`config.mk`:
```
export PLATFORM = asap7
export DESIGN_NAME = uart_tx
export DESIGN_NICKNAME = d
export VERILOG_FILES = /design/src/rtl/uart_pkg.sv /design/src/rtl/uart_tx.sv
export SDC_FILE = /design/constraint.sdc
export NUM_CORES = 1
export LEC_CHECK = 0
export ABC_AREA = 1
export BUFFER_PORTS_ARGS = -buffer_cell BUFx2_ASAP7_75t_R
export CAP_MARGIN = 20
export CORE_UTILIZATION = 55
export CORNER = TC
export DETAILED_ROUTE_END_ITERATION = 7
export GPL_TIMING_DRIVEN = 0
export PLACE_DENSITY_LB_ADDON = 0.15
export SYNTH_ARGS = -nofsm -noshare
export SYNTH_HDL_FRONTEND = slang
export SYNTH_SLANG_ARGS = --single-unit
```
`constraint.sdc`:
```
# times in ps, capacitances in fF
create_clock -name i_clock -period 320 [get_ports i_clock]
set_input_delay 32 -clock i_clock [delete_from_list [all_inputs] [get_ports i_clock]]
set_output_delay 32 -clock i_clock [all_outputs]
set_load 2 [all_outputs]
```
`src/rtl/uart_pkg.sv`:
```
// Shared UART definitions used by both the transmitter and the receiver.
// Holds the common frame defaults, the one-hot state encoding and a counter-width helper.
package uart_pkg;

    localparam int UART_OVERSAMPLE = 16;
    localparam int UART_DATA_BITS  = 8;

    typedef enum logic [3:0] {
        ST_IDLE  = 4'b0001,
        ST_START = 4'b0010,
        ST_DATA  = 4'b0100,
        ST_STOP  = 4'b1000
    } uart_state_e;

    // Minimum one bit so a degenerate count of 1 still yields a legal vector.
    function automatic int cnt_width(input int n);
        return (n > 1) ? $clog2(n) : 1;
    endfunction

endpackage

```
`src/rtl/uart_tx.sv`:
```
// UART transmitter: start bit, DATA_BITS data bits LSB first, stop period, all timed on the
// shared oversample baud tick. Every output is a flop so the serial line never glitches.
module uart_tx
    import uart_pkg::*;
#(
    parameter int DATA_BITS  = UART_DATA_BITS,
    parameter int OVERSAMPLE = UART_OVERSAMPLE,
    parameter int STOP_TICKS = 16
) (
    input  logic                 i_clock,
    input  logic                 i_reset_n,
    input  logic                 i_tick,
    input  logic                 i_tx_start,
    input  logic [DATA_BITS-1:0] i_tx_data,
    output logic                 o_tx_serial,
    output logic                 o_tx_busy,
    output logic                 o_tx_done
);

    localparam int TICK_W = cnt_width((OVERSAMPLE > STOP_TICKS) ? OVERSAMPLE : STOP_TICKS);
    localparam int BIT_W  = cnt_width(DATA_BITS);

    localparam logic [TICK_W-1:0] BIT_LAST_TICK  = TICK_W'(OVERSAMPLE - 1);
    localparam logic [TICK_W-1:0] STOP_LAST_TICK = TICK_W'(STOP_TICKS - 1);
    localparam logic [BIT_W-1:0]  LAST_BIT       = BIT_W'(DATA_BITS - 1);
    localparam logic [TICK_W-1:0] TICK_ONE       = TICK_W'(1);
    localparam logic [BIT_W-1:0]  BIT_ONE        = BIT_W'(1);

    uart_state_e          state, state_nx;
    logic [TICK_W-1:0]    tick_cnt, tick_cnt_nx;
    logic [BIT_W-1:0]     bit_cnt, bit_cnt_nx;
    logic [DATA_BITS-1:0] shift, shift_nx;
    logic                 serial_nx, busy_nx, done_nx;

    always_ff @(posedge i_clock or negedge i_reset_n) begin
        if (!i_reset_n) begin
            state       <= ST_IDLE;
            tick_cnt    <= '0;
            bit_cnt     <= '0;
            shift       <= '0;
            o_tx_serial <= 1'b1;
            o_tx_busy   <= 1'b0;
            o_tx_done   <= 1'b0;
        end else begin
            state       <= state_nx;
            tick_cnt    <= tick_cnt_nx;
            bit_cnt     <= bit_cnt_nx;
            shift       <= shift_nx;
            o_tx_serial <= serial_nx;
            o_tx_busy   <= busy_nx;
            o_tx_done   <= done_nx;
        end
    end

    always_comb begin
        state_nx    = state;
        tick_cnt_nx = tick_cnt;
        bit_cnt_nx  = bit_cnt;
        shift_nx    = shift;
        done_nx     = 1'b0;

        case (state)
            // A tick coinciding with accept is deliberately not counted.
            ST_IDLE: begin
                if (i_tx_start) begin
                    shift_nx    = i_tx_data;
                    tick_cnt_nx = '0;
                    bit_cnt_nx  = '0;
                    state_nx    = ST_START;
                end
            end
            ST_START: begin
                if (i_tick) begin
                    if (tick_cnt == BIT_LAST_TICK) begin
                        tick_cnt_nx = '0;
                        state_nx    = ST_DATA;
                    end else begin
                        tick_cnt_nx = tick_cnt + TICK_ONE;
                    end
                end
            end
            ST_DATA: begin
                if (i_tick) begin
                    if (tick_cnt == BIT_LAST_TICK) begin
                        tick_cnt_nx = '0;
                        shift_nx    = shift >> 1;
                        if (bit_cnt == LAST_BIT) state_nx = ST_STOP;
                        else                     bit_cnt_nx = bit_cnt + BIT_ONE;
                    end else begin
                        tick_cnt_nx = tick_cnt + TICK_ONE;
                    end
                end
            end
            ST_STOP: begin
                if (i_tick) begin
                    if (tick_cnt == STOP_LAST_TICK) begin
                        tick_cnt_nx = '0;
                        state_nx    = ST_IDLE;
                        done_nx     = 1'b1;
                    end else begin
                        tick_cnt_nx = tick_cnt + TICK_ONE;
                    end
                end
            end
            default: begin
                state_nx    = ST_IDLE;
                tick_cnt_nx = '0;
                bit_cnt_nx  = '0;
            end
        endcase

        // Line level is decoded from the next state so the serial flop changes with the state.
        case (state_nx)
            ST_START: serial_nx = 1'b0;
            ST_DATA:  serial_nx = shift_nx[0];
            default:  serial_nx = 1'b1;
        endcase
        busy_nx = (state_nx != ST_IDLE);
    end

endmodule

```
# Yosys cells after proc, flatten, opt, wreduce, memory -nomap -nowiden
# Cells that the tools add are included.
# totals
reg_bits	22
latch_bits	0
mem_bits_rw	0
mem_bits_ro	0
output_inout_bits	3
mem_count	0
# classes
add_sub_neg	2
mul	0
div_mod_pow	0
n_lt_le_gt_ge	0
eq_ne	14
shifts	0
n_mux	26
n_bitwise	1
reduce_logical	6
# ops
operator	count
2-to-1 mux 4 bit	11
2-to-1 mux 8 bit	3
case mux 4 bit (4 select lines)	1
case mux 8 bit (2 select lines)	1
2-to-1 mux 3 bit	4
case mux 3 bit (3 select lines)	1
== test 4 x 2 -> 1 bit, second input constant	2
== test 4 x 3 -> 1 bit, second input constant	2
== test 4 bit, second input constant	2
!= test 2 bit, second input constant	4
case mux 4 bit (2 select lines)	1
AND reduction 5 bit	1
adder 4 x 1 -> 4 bit, second input constant	1
== test 4 x 1 -> 1 bit, second input constant	1
!= test 4 x 1 -> 1 bit, second input constant	1
AND reduction 4 bit	1
adder 3 x 1 -> 3 bit, second input constant	1
== test 3 bit, second input constant	1
2-to-1 mux 1 bit	3
OR reduction 3 bit	1
!= test 2 x 1 -> 1 bit, second input constant	1
case mux 1 bit (2 select lines)	1
AND reduction 2 bit	1
nonzero test 2 bit	1
2 further kinds	2

# Logic depth before layout (Yosys ltp)
# Gate-level depths: netlist (run 1).
# logic_depth
word_depth	7
mapped_depth	8
ltp_nobuf	8

# Least setup slack after synthesis (run 1)
# No wires, ideal clock.
# synth_path
kind	reg2reg
startpoint	register state[1]
endpoint	register bit_cnt[1]
arrival_ps	236.7
required_time_ps	296.7
setup_slack_ps	60.0
path_stages_with_launch	8
n_path_buf	0
period_less_slack_ps	260.0
cell_sequence	DFFASRHQNx1 > NAND2x2 > INVx2 > NAND2x2 > INVx3 > OA21x2 > OR2x6 > OAI21x1
# synth_via
elab_chain_len	4
elab_cells_between_ends	12
# synth_rtl
item	line_no	source
start, declared	uart_tx.sv:29	uart_state_e state, state_nx;
start signal, assigned	uart_tx.sv:45	state <= state_nx;
== test 4 bit or == test 4 x 2 -> 1 bit (tied branches)	uart_tx.sv:62	case (state)
OR reduction 2 bit (no line)	--	
NOT 1 bit (no line)	--	
AND reduction 5 bit (no line)	--	
end signal, assigned	uart_tx.sv:47	bit_cnt <= bit_cnt_nx;
end, declared	uart_tx.sv:31	logic [BIT_W-1:0] bit_cnt, bit_cnt_nx;
# Several ways; a longest one is shown, not always the timed one.
# A chain may end at the register's enable or synchronous reset.

# Worst setup path after layout (run 1)
# layout_path
startpoint	register state[1]
endpoint	register tick_cnt[0]
# layout_via
elab_chain_len	4
elab_cells_between_ends	9
# layout_rtl
item	line_no	source
== test 4 bit, or another cell as far along	uart_tx.sv:62	
OR reduction 3 bit (no line)	--	
!= test 2 x 1 -> 1 bit (no line)	--	
AND reduction 2 bit (no line)	--	
end signal, assigned	uart_tx.sv:46	tick_cnt <= tick_cnt_nx;
end, declared	uart_tx.sv:30	logic [TICK_W-1:0] tick_cnt, tick_cnt_nx;
# Several ways; a longest one is shown, not always the timed one.

==> results of run 1 <==
==> logic make-up (layout without fill, tap and decap cells) <==
logic type | count (synthesis) | count (layout) | share of synthesized area
and+or+nand+nor | 61 | 61 | 0.326
AOI/OAI and AO/OA | 36 | 36 | 0.185
buffers and inverters | 25 | 45 | 0.0566
DFF | 22 | 22 | 0.400
xor gates and xnor gates | 4 | 4 | 0.0308
other | 1 | 22 | 0.00210
==> worst reg2reg max path: cells and delay by family (launching register included) <==
family	cells	stage delay [ps]
AOI/OAI and AO/OA	1	30
DFF	1	91
and+or+nand+nor	6	147
==> path summary, 6_finish.rpt <==
check | from | to | slack [ps] | cells after the start
worst max register to register | state[1] | tick_cnt[0] | 35 | 7
worst min register to register | shift[3] | shift[3] | 67 | 2
worst max-delay path | state[1] | tick_cnt[0] | 35 | 7
min in group i_clock | i_tx_data[6] | shift[6] | 12 | 4
worst min-delay path | i_reset_n | shift[3] | 5 | 2
max in group asynchronous | i_reset_n | state[0] | 263 | 2
==> synthesized netlist by cell type, drive strengths merged <==
library cell / instances
OR2: 1
NOR2: 6
AOI21: 4
TIEHI: 1
NAND2: 32
OR3: 5
NOR3: 5
AND2: 7
AO22: 1
AO21: 9
NAND3: 3
OAI21: 15
OA21: 7
AND3: 2
DFFASRHQN: 22
INV: 25
XOR2: 3
XNOR2: 1
==> registers in the layout, summed over array words and instances, names as in the netlist <==
| register | cells |
|---|---|
| o_tx_serial | 1 |
| o_tx_done | 1 |
| tick_cnt | 4 |
| state | 4 |
| bit_cnt | 3 |
| shift | 8 |
| o_tx_busy | 1 |
==> power by group through the flow <==
stage	sequential, mW	clock (mW)	combinational [mW]
after floorplan	0.111	0	0.117
after global placement	0.112	0	0.134
after detailed placement	0.113	0	0.136
after CTS	0.110	0.0375	0.137
after global routing	0.112	0.0399	0.144
final	0.110	0.0369	0.137
==> metal layers <==
layer	GRT usage	vias up
M5	0.0273	0
M2	0.134	754
M7	0	-
M3	0.142	62
M6	0	0
M4	0.0155	11
M1	-	530
==> per-stage QoR <==
step | cells | instance area (sq um) | worst slack, ps | total power, mW
final | 234 | 24.5 | 35.0 | 0.284
after global routing | 234 | 24.5 | 23.4 | 0.295
after CTS | 234 | 24.5 | 34.2 | 0.285
after detailed placement | 228 | 24.1 | 39.8 | 0.249
after global placement | 228 | 24.1 | 42.7 | 0.246
after floorplan | 170 | 21.8 | 60.0 | 0.227
==> cell type report <==
type / count / share of cell area
inverter: 25 / 0.0482
tie: 22 / 0.0393
sequential: 22 / 0.340
multi-input combinational: 101 / 0.460
timing repair buffer: 16 / 0.0476
clock buffer: 3 / 0.00892
tap: 44 / 0.0523
clock inverter: 1 / 0.00297
==> timing repair <==
action,in CTS,in global routing
hold buffers,2,0
hold endpoints to repair,21,0
setup buffers,0,0
==> results.toml, run 1 <==
[outcome]
outcome = "completed"

[setup_path]
cp-start-kind = "flop"
crit_chain = "NAND2x2 -> NOR3x2 -> NOR2x2 -> NAND2x2 -> AOI21x1 -> NAND2x1 -> NAND2x1"
arrival_ps = 317
crit_path_top_delay_cell = "DFFASRHQNx1"
critical_path.top_delay_family = "simple AND/OR/NAND/NOR gates"
critPathBufInv = 0
slowest_delay_ps = 91
setup.worst_path.class = "reg -> reg"
cp_max_fo = 6
crit_path_end_kind = "flop"
crit_required_ps = 352

[logic_synthesis]
synth_seq_area_share = 0.400
yosysWarnings = 1
synth_top_area_frac = 0.400
synthTopCellsByArea = "DFFASRHQNx1, NAND2x1, OAI21x1"
ys_seq_elements = 22
yosys.area.top_type = "DFFASRHQNx1"
netlist_instances = 149
synth_cell_type_count = 23
netlist_area_sq_um = 20.8
avgSynthCellArea_sq_um = 0.140

[final_layout]
seqCellArea_sq_um = 8.34
final_cell_mix = "NAND2x1, DFFASRHQNx1, TIEHIx1"
areaGrowthSynthToFinish_pct = 17.6
multi_input_comb_area_sq_um = 11.3
n_fill_cell = 189
drive_above_1_share = 0.289
diodes = 0
fin_util = 0.676
nets = 203
final_common_cell = "NAND2x1"

[global_route]
gr-total-overflow = 0
grt_pass1_vias = 1330
grtUsageTotal = 0.0656
grt_max_degree = 23
grt_pass1_wl_um = 559

[hold_path]
hold_path.class = "in -> async"

[timing]
relSlewSlack = 0.691
tightestPinTransition_ps = 99.0
max_freq_mhz = 3510
setup_viol = 0
finalCritPeriodShare = 0.891
drv_slew = 0
rsz0062_at_grt = "no"
finalHoldViolCount = 0
tns_ps = 0
holdWs_ps = 5.30
fin_skew_ps = 4.32
period_needed_ps = 285

[die]
initial_core_util = 0.575
core-area_sq_um = 36.2
ios = 15
die_w_um = 8.16
row_count = 22
die_area_sq_um = 66.5
die_h_um = 8.16

[routing]
drc = 0
top_layer = "M5"
drt_pass1_iterations = 2
via_per_inst = 5.80
num_vias = 1357
drt-m2-wl_um = 119
wl_m3_um = 170
wire_per_inst_um = 1.38
m4WireLength_um = 22
postRouteWirelength_um = 324
drtIter0Drc = 7
postRouteAntennaNets = 0

[power_and_ir_drop]
switching_share = 0.457
pwr-share-seq = 0.388
power_frac_comb = 0.482
p_leak_nw = 16.5
power.internal_mw = 0.154
power.density_nw_per_um2 = 11600
ir_drop_mv = 2.65
p_clk_frac = 0.130
switching_power_mw = 0.130

[place]
place_hpwl_um = 255
io_buffers = 14
place.gp.congestion = 0.485

[run]
drv_cap = 0

[clock_network]
cts_buffer_depth = 2
numCtsBuffers = 3
clkLatencyLatePin_ps = 49
cts_root_buf = "BUFx2"
cts.sinks = 22
cts_resized = 0
cts_tree = "built"
clk_pin_slew_ps = 39
htreeDepth = 1
No activity file was read; power rests on OpenSTA's default activity.
==> run 2, diff against run 1 <==
--- a/config.mk
+++ b/config.mk
@@ -7,11 +7,11 @@
 export LEC_CHECK = 0
 export ABC_AREA = 1
 export BUFFER_PORTS_ARGS = -buffer_cell BUFx2_ASAP7_75t_R
-export CAP_MARGIN = 20
 export CORE_UTILIZATION = 55
 export CORNER = TC
 export DETAILED_ROUTE_END_ITERATION = 7
 export GPL_TIMING_DRIVEN = 0
+export HOLD_SLACK_MARGIN = 10.0
 export PLACE_DENSITY_LB_ADDON = 0.15
 export SYNTH_ARGS = -nofsm -noshare
 export SYNTH_HDL_FRONTEND = slang
==> run 2 against run 1 <==
Compared with the run above:
- count of clock-buffer cells in the layout is the same
- via count up 1.3%
- non-clock buffer count rose by 5
- worst hold slack better by 6.0 ps
- worst setup slack worse by 0.74 ps
- cell count is 2.1% higher
- utilization grew 1.0 points
- combinational power barely moved
- critical path type unchanged
- highest routed layer unchanged
==> results.toml, run 2 (synthesis gave the netlist of run 1 again) <==
[global_route]
grt_max_degree = 21
grtUsageTotal = 0.0666
grt_pass1_vias = 1355
gr-total-overflow = 0
grt_pass1_wl_um = 568

[routing]
wire_per_inst_um = 1.38
postRouteAntennaNets = 0
via_per_inst = 5.75
m4WireLength_um = 24
num_vias = 1374
drc = 0
postRouteWirelength_um = 329
drt-m2-wl_um = 117
drt_pass1_iterations = 2
wl_m3_um = 175
drtIter0Drc = 11

[place]
place_hpwl_um = 255
io_buffers = 14
dpl-instance-area_sq_um = 24.1
dp.cells = 228
place.gp.congestion = 0.485

[clock_network]
cts_root_buf = "BUFx2"
numCtsBuffers = 3
cts_resized = 0
cts_setup_buffers = 0
clkLatencyLatePin_ps = 49
cts.sinks = 22
htreeDepth = 1
cts_buffer_depth = 2
cts_tree = "built"
hold_buffers = 5
clk_pin_slew_ps = 39

[run]
drv_cap = 0

[final_layout]
top_register = "shift"
post-route-cell-area_sq_um = 24.9
drive_above_1_share = 0.308
fin_util = 0.686
largestRegisters = "shift: 8 flops, state: 4 flops, tick_cnt: 4 flops"
nets = 208
final_cell_mix = "NAND2x1, BUFx2, DFFASRHQNx1, TIEHIx1, INVx1"
areaGrowthSynthToFinish_pct = 19.3
layoutNonFillerInstCount = 239
largest_register_ffs = 8
diodes = 0
final_common_cell = "NAND2x1"

[die]
row_count = 22
initial_core_util = 0.575
die_area_sq_um = 66.5
die_w_um = 8.16
ios = 15
die_h_um = 8.16
core-area_sq_um = 36.2

[setup_path]
cp-start-kind = "flop"
crit_path_top_delay_cell = "DFFASRHQNx1"
setup.worst_path.class = "reg -> reg"
critPathBufInv = 0
critical_path.top_delay_family = "simple AND/OR/NAND/NOR gates"
crit_path_end_kind = "flop"
cp.depth = 7
arrival_ps = 318
cp_max_fo = 6
reg2reg_slack_ps = 34
slowest_delay_ps = 91
reg2regPathDepth = 7
crit_required_ps = 352
crit_chain = "NAND2x2 -> NOR3x2 -> NOR2x2 -> NAND2x2 -> AOI21x1 -> NAND2x1 -> NAND2x1"

[power_and_ir_drop]
power_frac_comb = 0.484
power.density_nw_per_um2 = 11500
p_leak_nw = 16.8
ir_drop_mv = 2.65
power.internal_mw = 0.155
pwr-share-seq = 0.387
switching_share = 0.457
p_clk_frac = 0.129
total_power_mw = 0.285
switching_power_mw = 0.130

[timing]
drv_slew = 0
finalCritPeriodShare = 0.893
relSlewSlack = 0.727
period_needed_ps = 286
rsz0062_at_grt = "no"
max_freq_mhz = 3500
tightestPinTransition_ps = 87.3
setup_viol = 0
finalHoldViolCount = 0
fin_skew_ps = 4.37
tns_ps = 0

[hold_path]
hold_depth = 4
hold_path.class = "in -> reg"

[outcome]
outcome = "completed"
## run 2: cell types whose count changed in the layout (fill, tap and decap cells not counted)
cell	change
BUFx2	+5
## run 2: final timing paths
check	from	to
hold reg to reg	shift[1]	shift[1]
setup / recovery	state[1]	tick_cnt[0]
setup reg to reg	state[1]	tick_cnt[0]
max in group asynchronous	i_reset_n	bit_cnt[0]
hold / removal	i_tx_data[6]	shift[6]
min in group asynchronous	i_reset_n	o_tx_serial
## run 2: power groups by stage
stage	combinational, mW	clock (mW)	sequential (mW)
2_1_floorplan	0.117	0	0.111
3_3_place_gp	0.134	0	0.112
3_5_place_dp	0.136	0	0.113
4_1_cts	0.138	0.0375	0.110
5_1_grt	0.145	0.0399	0.112
6_report	0.138	0.0368	0.110
## run 2: metrics by stage
stage,hold slack [ps],setup slack (ps)
final,11.2,34.3
after global routing,10.2,23.4
after CTS,10.8,34.2
after detailed placement,51.0,39.8
after global placement,50.2,42.7
after floorplan,5.33,60.0
## run 2: final cells by class
type | count | area, sq um
Inverter | 25 | 1.18
Tie cell | 22 | 0.962
Clock inverter | 1 | 0.0729
Tap cell | 44 | 1.28
Timing Repair Buffer | 21 | 1.53
Clock buffer | 3 | 0.219
Fill cell | 189 | 11.4
Sequential cell | 22 | 8.34
Multi-Input combinational cell | 101 | 11.3
## run 2: per-layer routing
layer	vias up	GRT usage	share of wire
M3	67	0.146	0.53
M7	-	0	0
M2	756	0.135	0.36
M5	0	0.0273	0.036
M4	11	0.0155	0.073
M6	0	0	0
M1	540	-	-
## run 2: worst min-delay path: stages
cell and delay (ps):
BUFx2 15, NAND2x1 10, OA21x2 18, NAND2x1 7
==> run 3, diff against run 2 <==
==> constraint.sdc (replaced) <==
# times in ps, capacitances in fF
create_clock -name i_clock -period 320 [get_ports i_clock]
set_input_delay 16 -clock i_clock [delete_from_list [all_inputs] [get_ports i_clock]]
set_output_delay 16 -clock i_clock [all_outputs]
set_load 2 [all_outputs]
==> run 3 against run 2 <==
Compared with the run above:
- utilization is 1.2 points higher
- maximum frequency is 0.21% higher
- total power is 0.49% higher
- sequential power hardly changed
- sequential share of layout area is 0.58 points lower
- clock skew is 0.23 ps higher
- first-iteration DRC count is 9.1% lower
- register-to-register slack hardly changed
- global-route usage hardly changed
- critical path depth stayed put
==> results.toml, run 3 (synthesis gave the netlist of run 1 again) <==
[clock_network]
cts_buffer_depth = 2
clk_pin_slew_ps = 39
hold_buffers = 13
cts_root_buf = "BUFx2"
cts_tree = "built"
cts_resized = 0
cts_setup_buffers = 0
numCtsBuffers = 3
htreeDepth = 1
clkLatencyLatePin_ps = 49
cts.sinks = 22

[setup_path]
crit_required_ps = 353
cp_max_fo = 6
crit_path_top_delay_cell = "DFFASRHQNx1"
arrival_ps = 318
crit_path_end_kind = "flop"
setup.worst_path.class = "reg -> reg"
cp-start-kind = "flop"
timing.rr.start = "state[1]"
startpoint = "state[1]"
crit_chain = "NAND2x2 -> NOR3x2 -> NOR2x2 -> NAND2x2 -> AOI21x1 -> NAND2x1 -> NAND2x1"
slowest_delay_ps = 91

[outcome]
outcome = "completed"

[timing]
drv_slew = 0
max_freq_mhz = 3510
setup_viol = 0
period_needed_ps = 285
finalHoldViolCount = 0
tightestPinTransition_ps = 98.8
fin_skew_ps = 4.59
finalCritPeriodShare = 0.891
relSlewSlack = 0.691
tns_ps = 0
fin_ws_ps = 34.9
rsz0062_at_grt = "no"

[hold_path]
hp-start = "i_tx_data[6]"
hold_path.class = "in -> reg"

[routing]
drc = 0
wire_per_inst_um = 1.36
drtIter0Drc = 10
drt-m2-wl_um = 117
num_vias = 1390
via_per_inst = 5.67
postRouteWirelength_um = 332
m4WireLength_um = 21
drt_pass1_iterations = 2
wl_m3_um = 181
postRouteAntennaNets = 0

[place]
pre_cts_slack_ps = 39.8
place_hpwl_um = 255
io_buffers = 14
place.gp.congestion = 0.485

[run]
drv_cap = 0

[global_route]
grt_max_degree = 23
grt_pass1_vias = 1377
gr-total-overflow = 0
grt_pass1_wl_um = 572
grtUsageTotal = 0.0670

[die]
die_area_sq_um = 66.5
core-area_sq_um = 36.2
initial_core_util = 0.575
die_h_um = 8.16
die_w_um = 8.16
ios = 15
row_count = 22

[final_layout]
final_common_cell = "BUFx2"
n_fill_cell = 186
drive_above_1_share = 0.328
largestRegisters = "shift: 8 flops, state: 4 flops, tick_cnt: 4 flops"
nets = 214
top_register = "shift"
diodes = 0
largest_register_ffs = 8
final_cell_mix = "BUFx2, NAND2x1, DFFASRHQNx1, TIEHIx1, INVx1"
areaGrowthSynthToFinish_pct = 21.4

[power_and_ir_drop]
p_leak_nw = 17.2
power.density_nw_per_um2 = 11300
ir_drop_mv = 2.66
==> run 3: cell types whose count changed in the layout (fill, tap and decap cells not counted), sizes merged <==
cell  previous run  this run
BUF             24        30
==> run 3: routing by layer <==
metal | track usage | share of wire
M2 | 0.131 | 0.35
M3 | 0.150 | 0.55
M4 | 0.0161 | 0.063
M5 | 0.0286 | 0.036
M6 | 0 | 0
M7 | 0 | 0
==> run 3: layout make-up <==
type / count / area, sq um / share of cell area
Tie cell: 22 / 0.962 / 0.0380
Clock inverter: 1 / 0.0729 / 0.00288
Sequential cell: 22 / 8.34 / 0.329
Inverter: 25 / 1.18 / 0.0467
Tap cell: 44 / 1.28 / 0.0507
Timing Repair Buffer: 27 / 1.97 / 0.0778
Multi-Input combinational cell: 101 / 11.3 / 0.446
Clock buffer: 3 / 0.219 / 0.00864
==> run 3: power by group <==
part           switching, mW  total, mW  internal [mW]
Clock                 0.0260     0.0371         0.0111
Sequential            0.0181      0.110         0.0922
Combinational         0.0866      0.139         0.0525
Total                  0.131      0.286          0.156
==> run 3: critical path, delay by kind of cell, from the launching register on <==
family / cells / cell delay (ps)
AND/OR/NAND/NOR: 6 / 144
flip-flops: 1 / 91
AO/OA/AOI/OAI: 1 / 30
==> run 3: worst paths after layout <==
check                              end  slack [ps]  cells after the start
setup / recovery           tick_cnt[0]          35                      7
hold / removal                shift[6]          12                      5
setup reg to reg           tick_cnt[0]          35                      7
hold reg to reg               shift[3]          66                      2
max in group asynchronous     state[0]         245                      4
min in group asynchronous     shift[3]          19                      4
==> run 3: per-stage QoR <==
stage / util / hold slack [ps] / instances / area [sq um] / power [mW]
CTS: 0.698 / 11.7 / 245 / 25.3 / 0.287
floorplan: - / -10.7 / 170 / 21.8 / 0.227
detailed placement: 0.664 / 35.0 / 228 / 24.1 / 0.249
global placement: 0.664 / 34.2 / 228 / 24.1 / 0.246
global route: 0.698 / 10.5 / 245 / 25.3 / 0.298
finish: 0.698 / 12.2 / 245 / 25.3 / 0.286
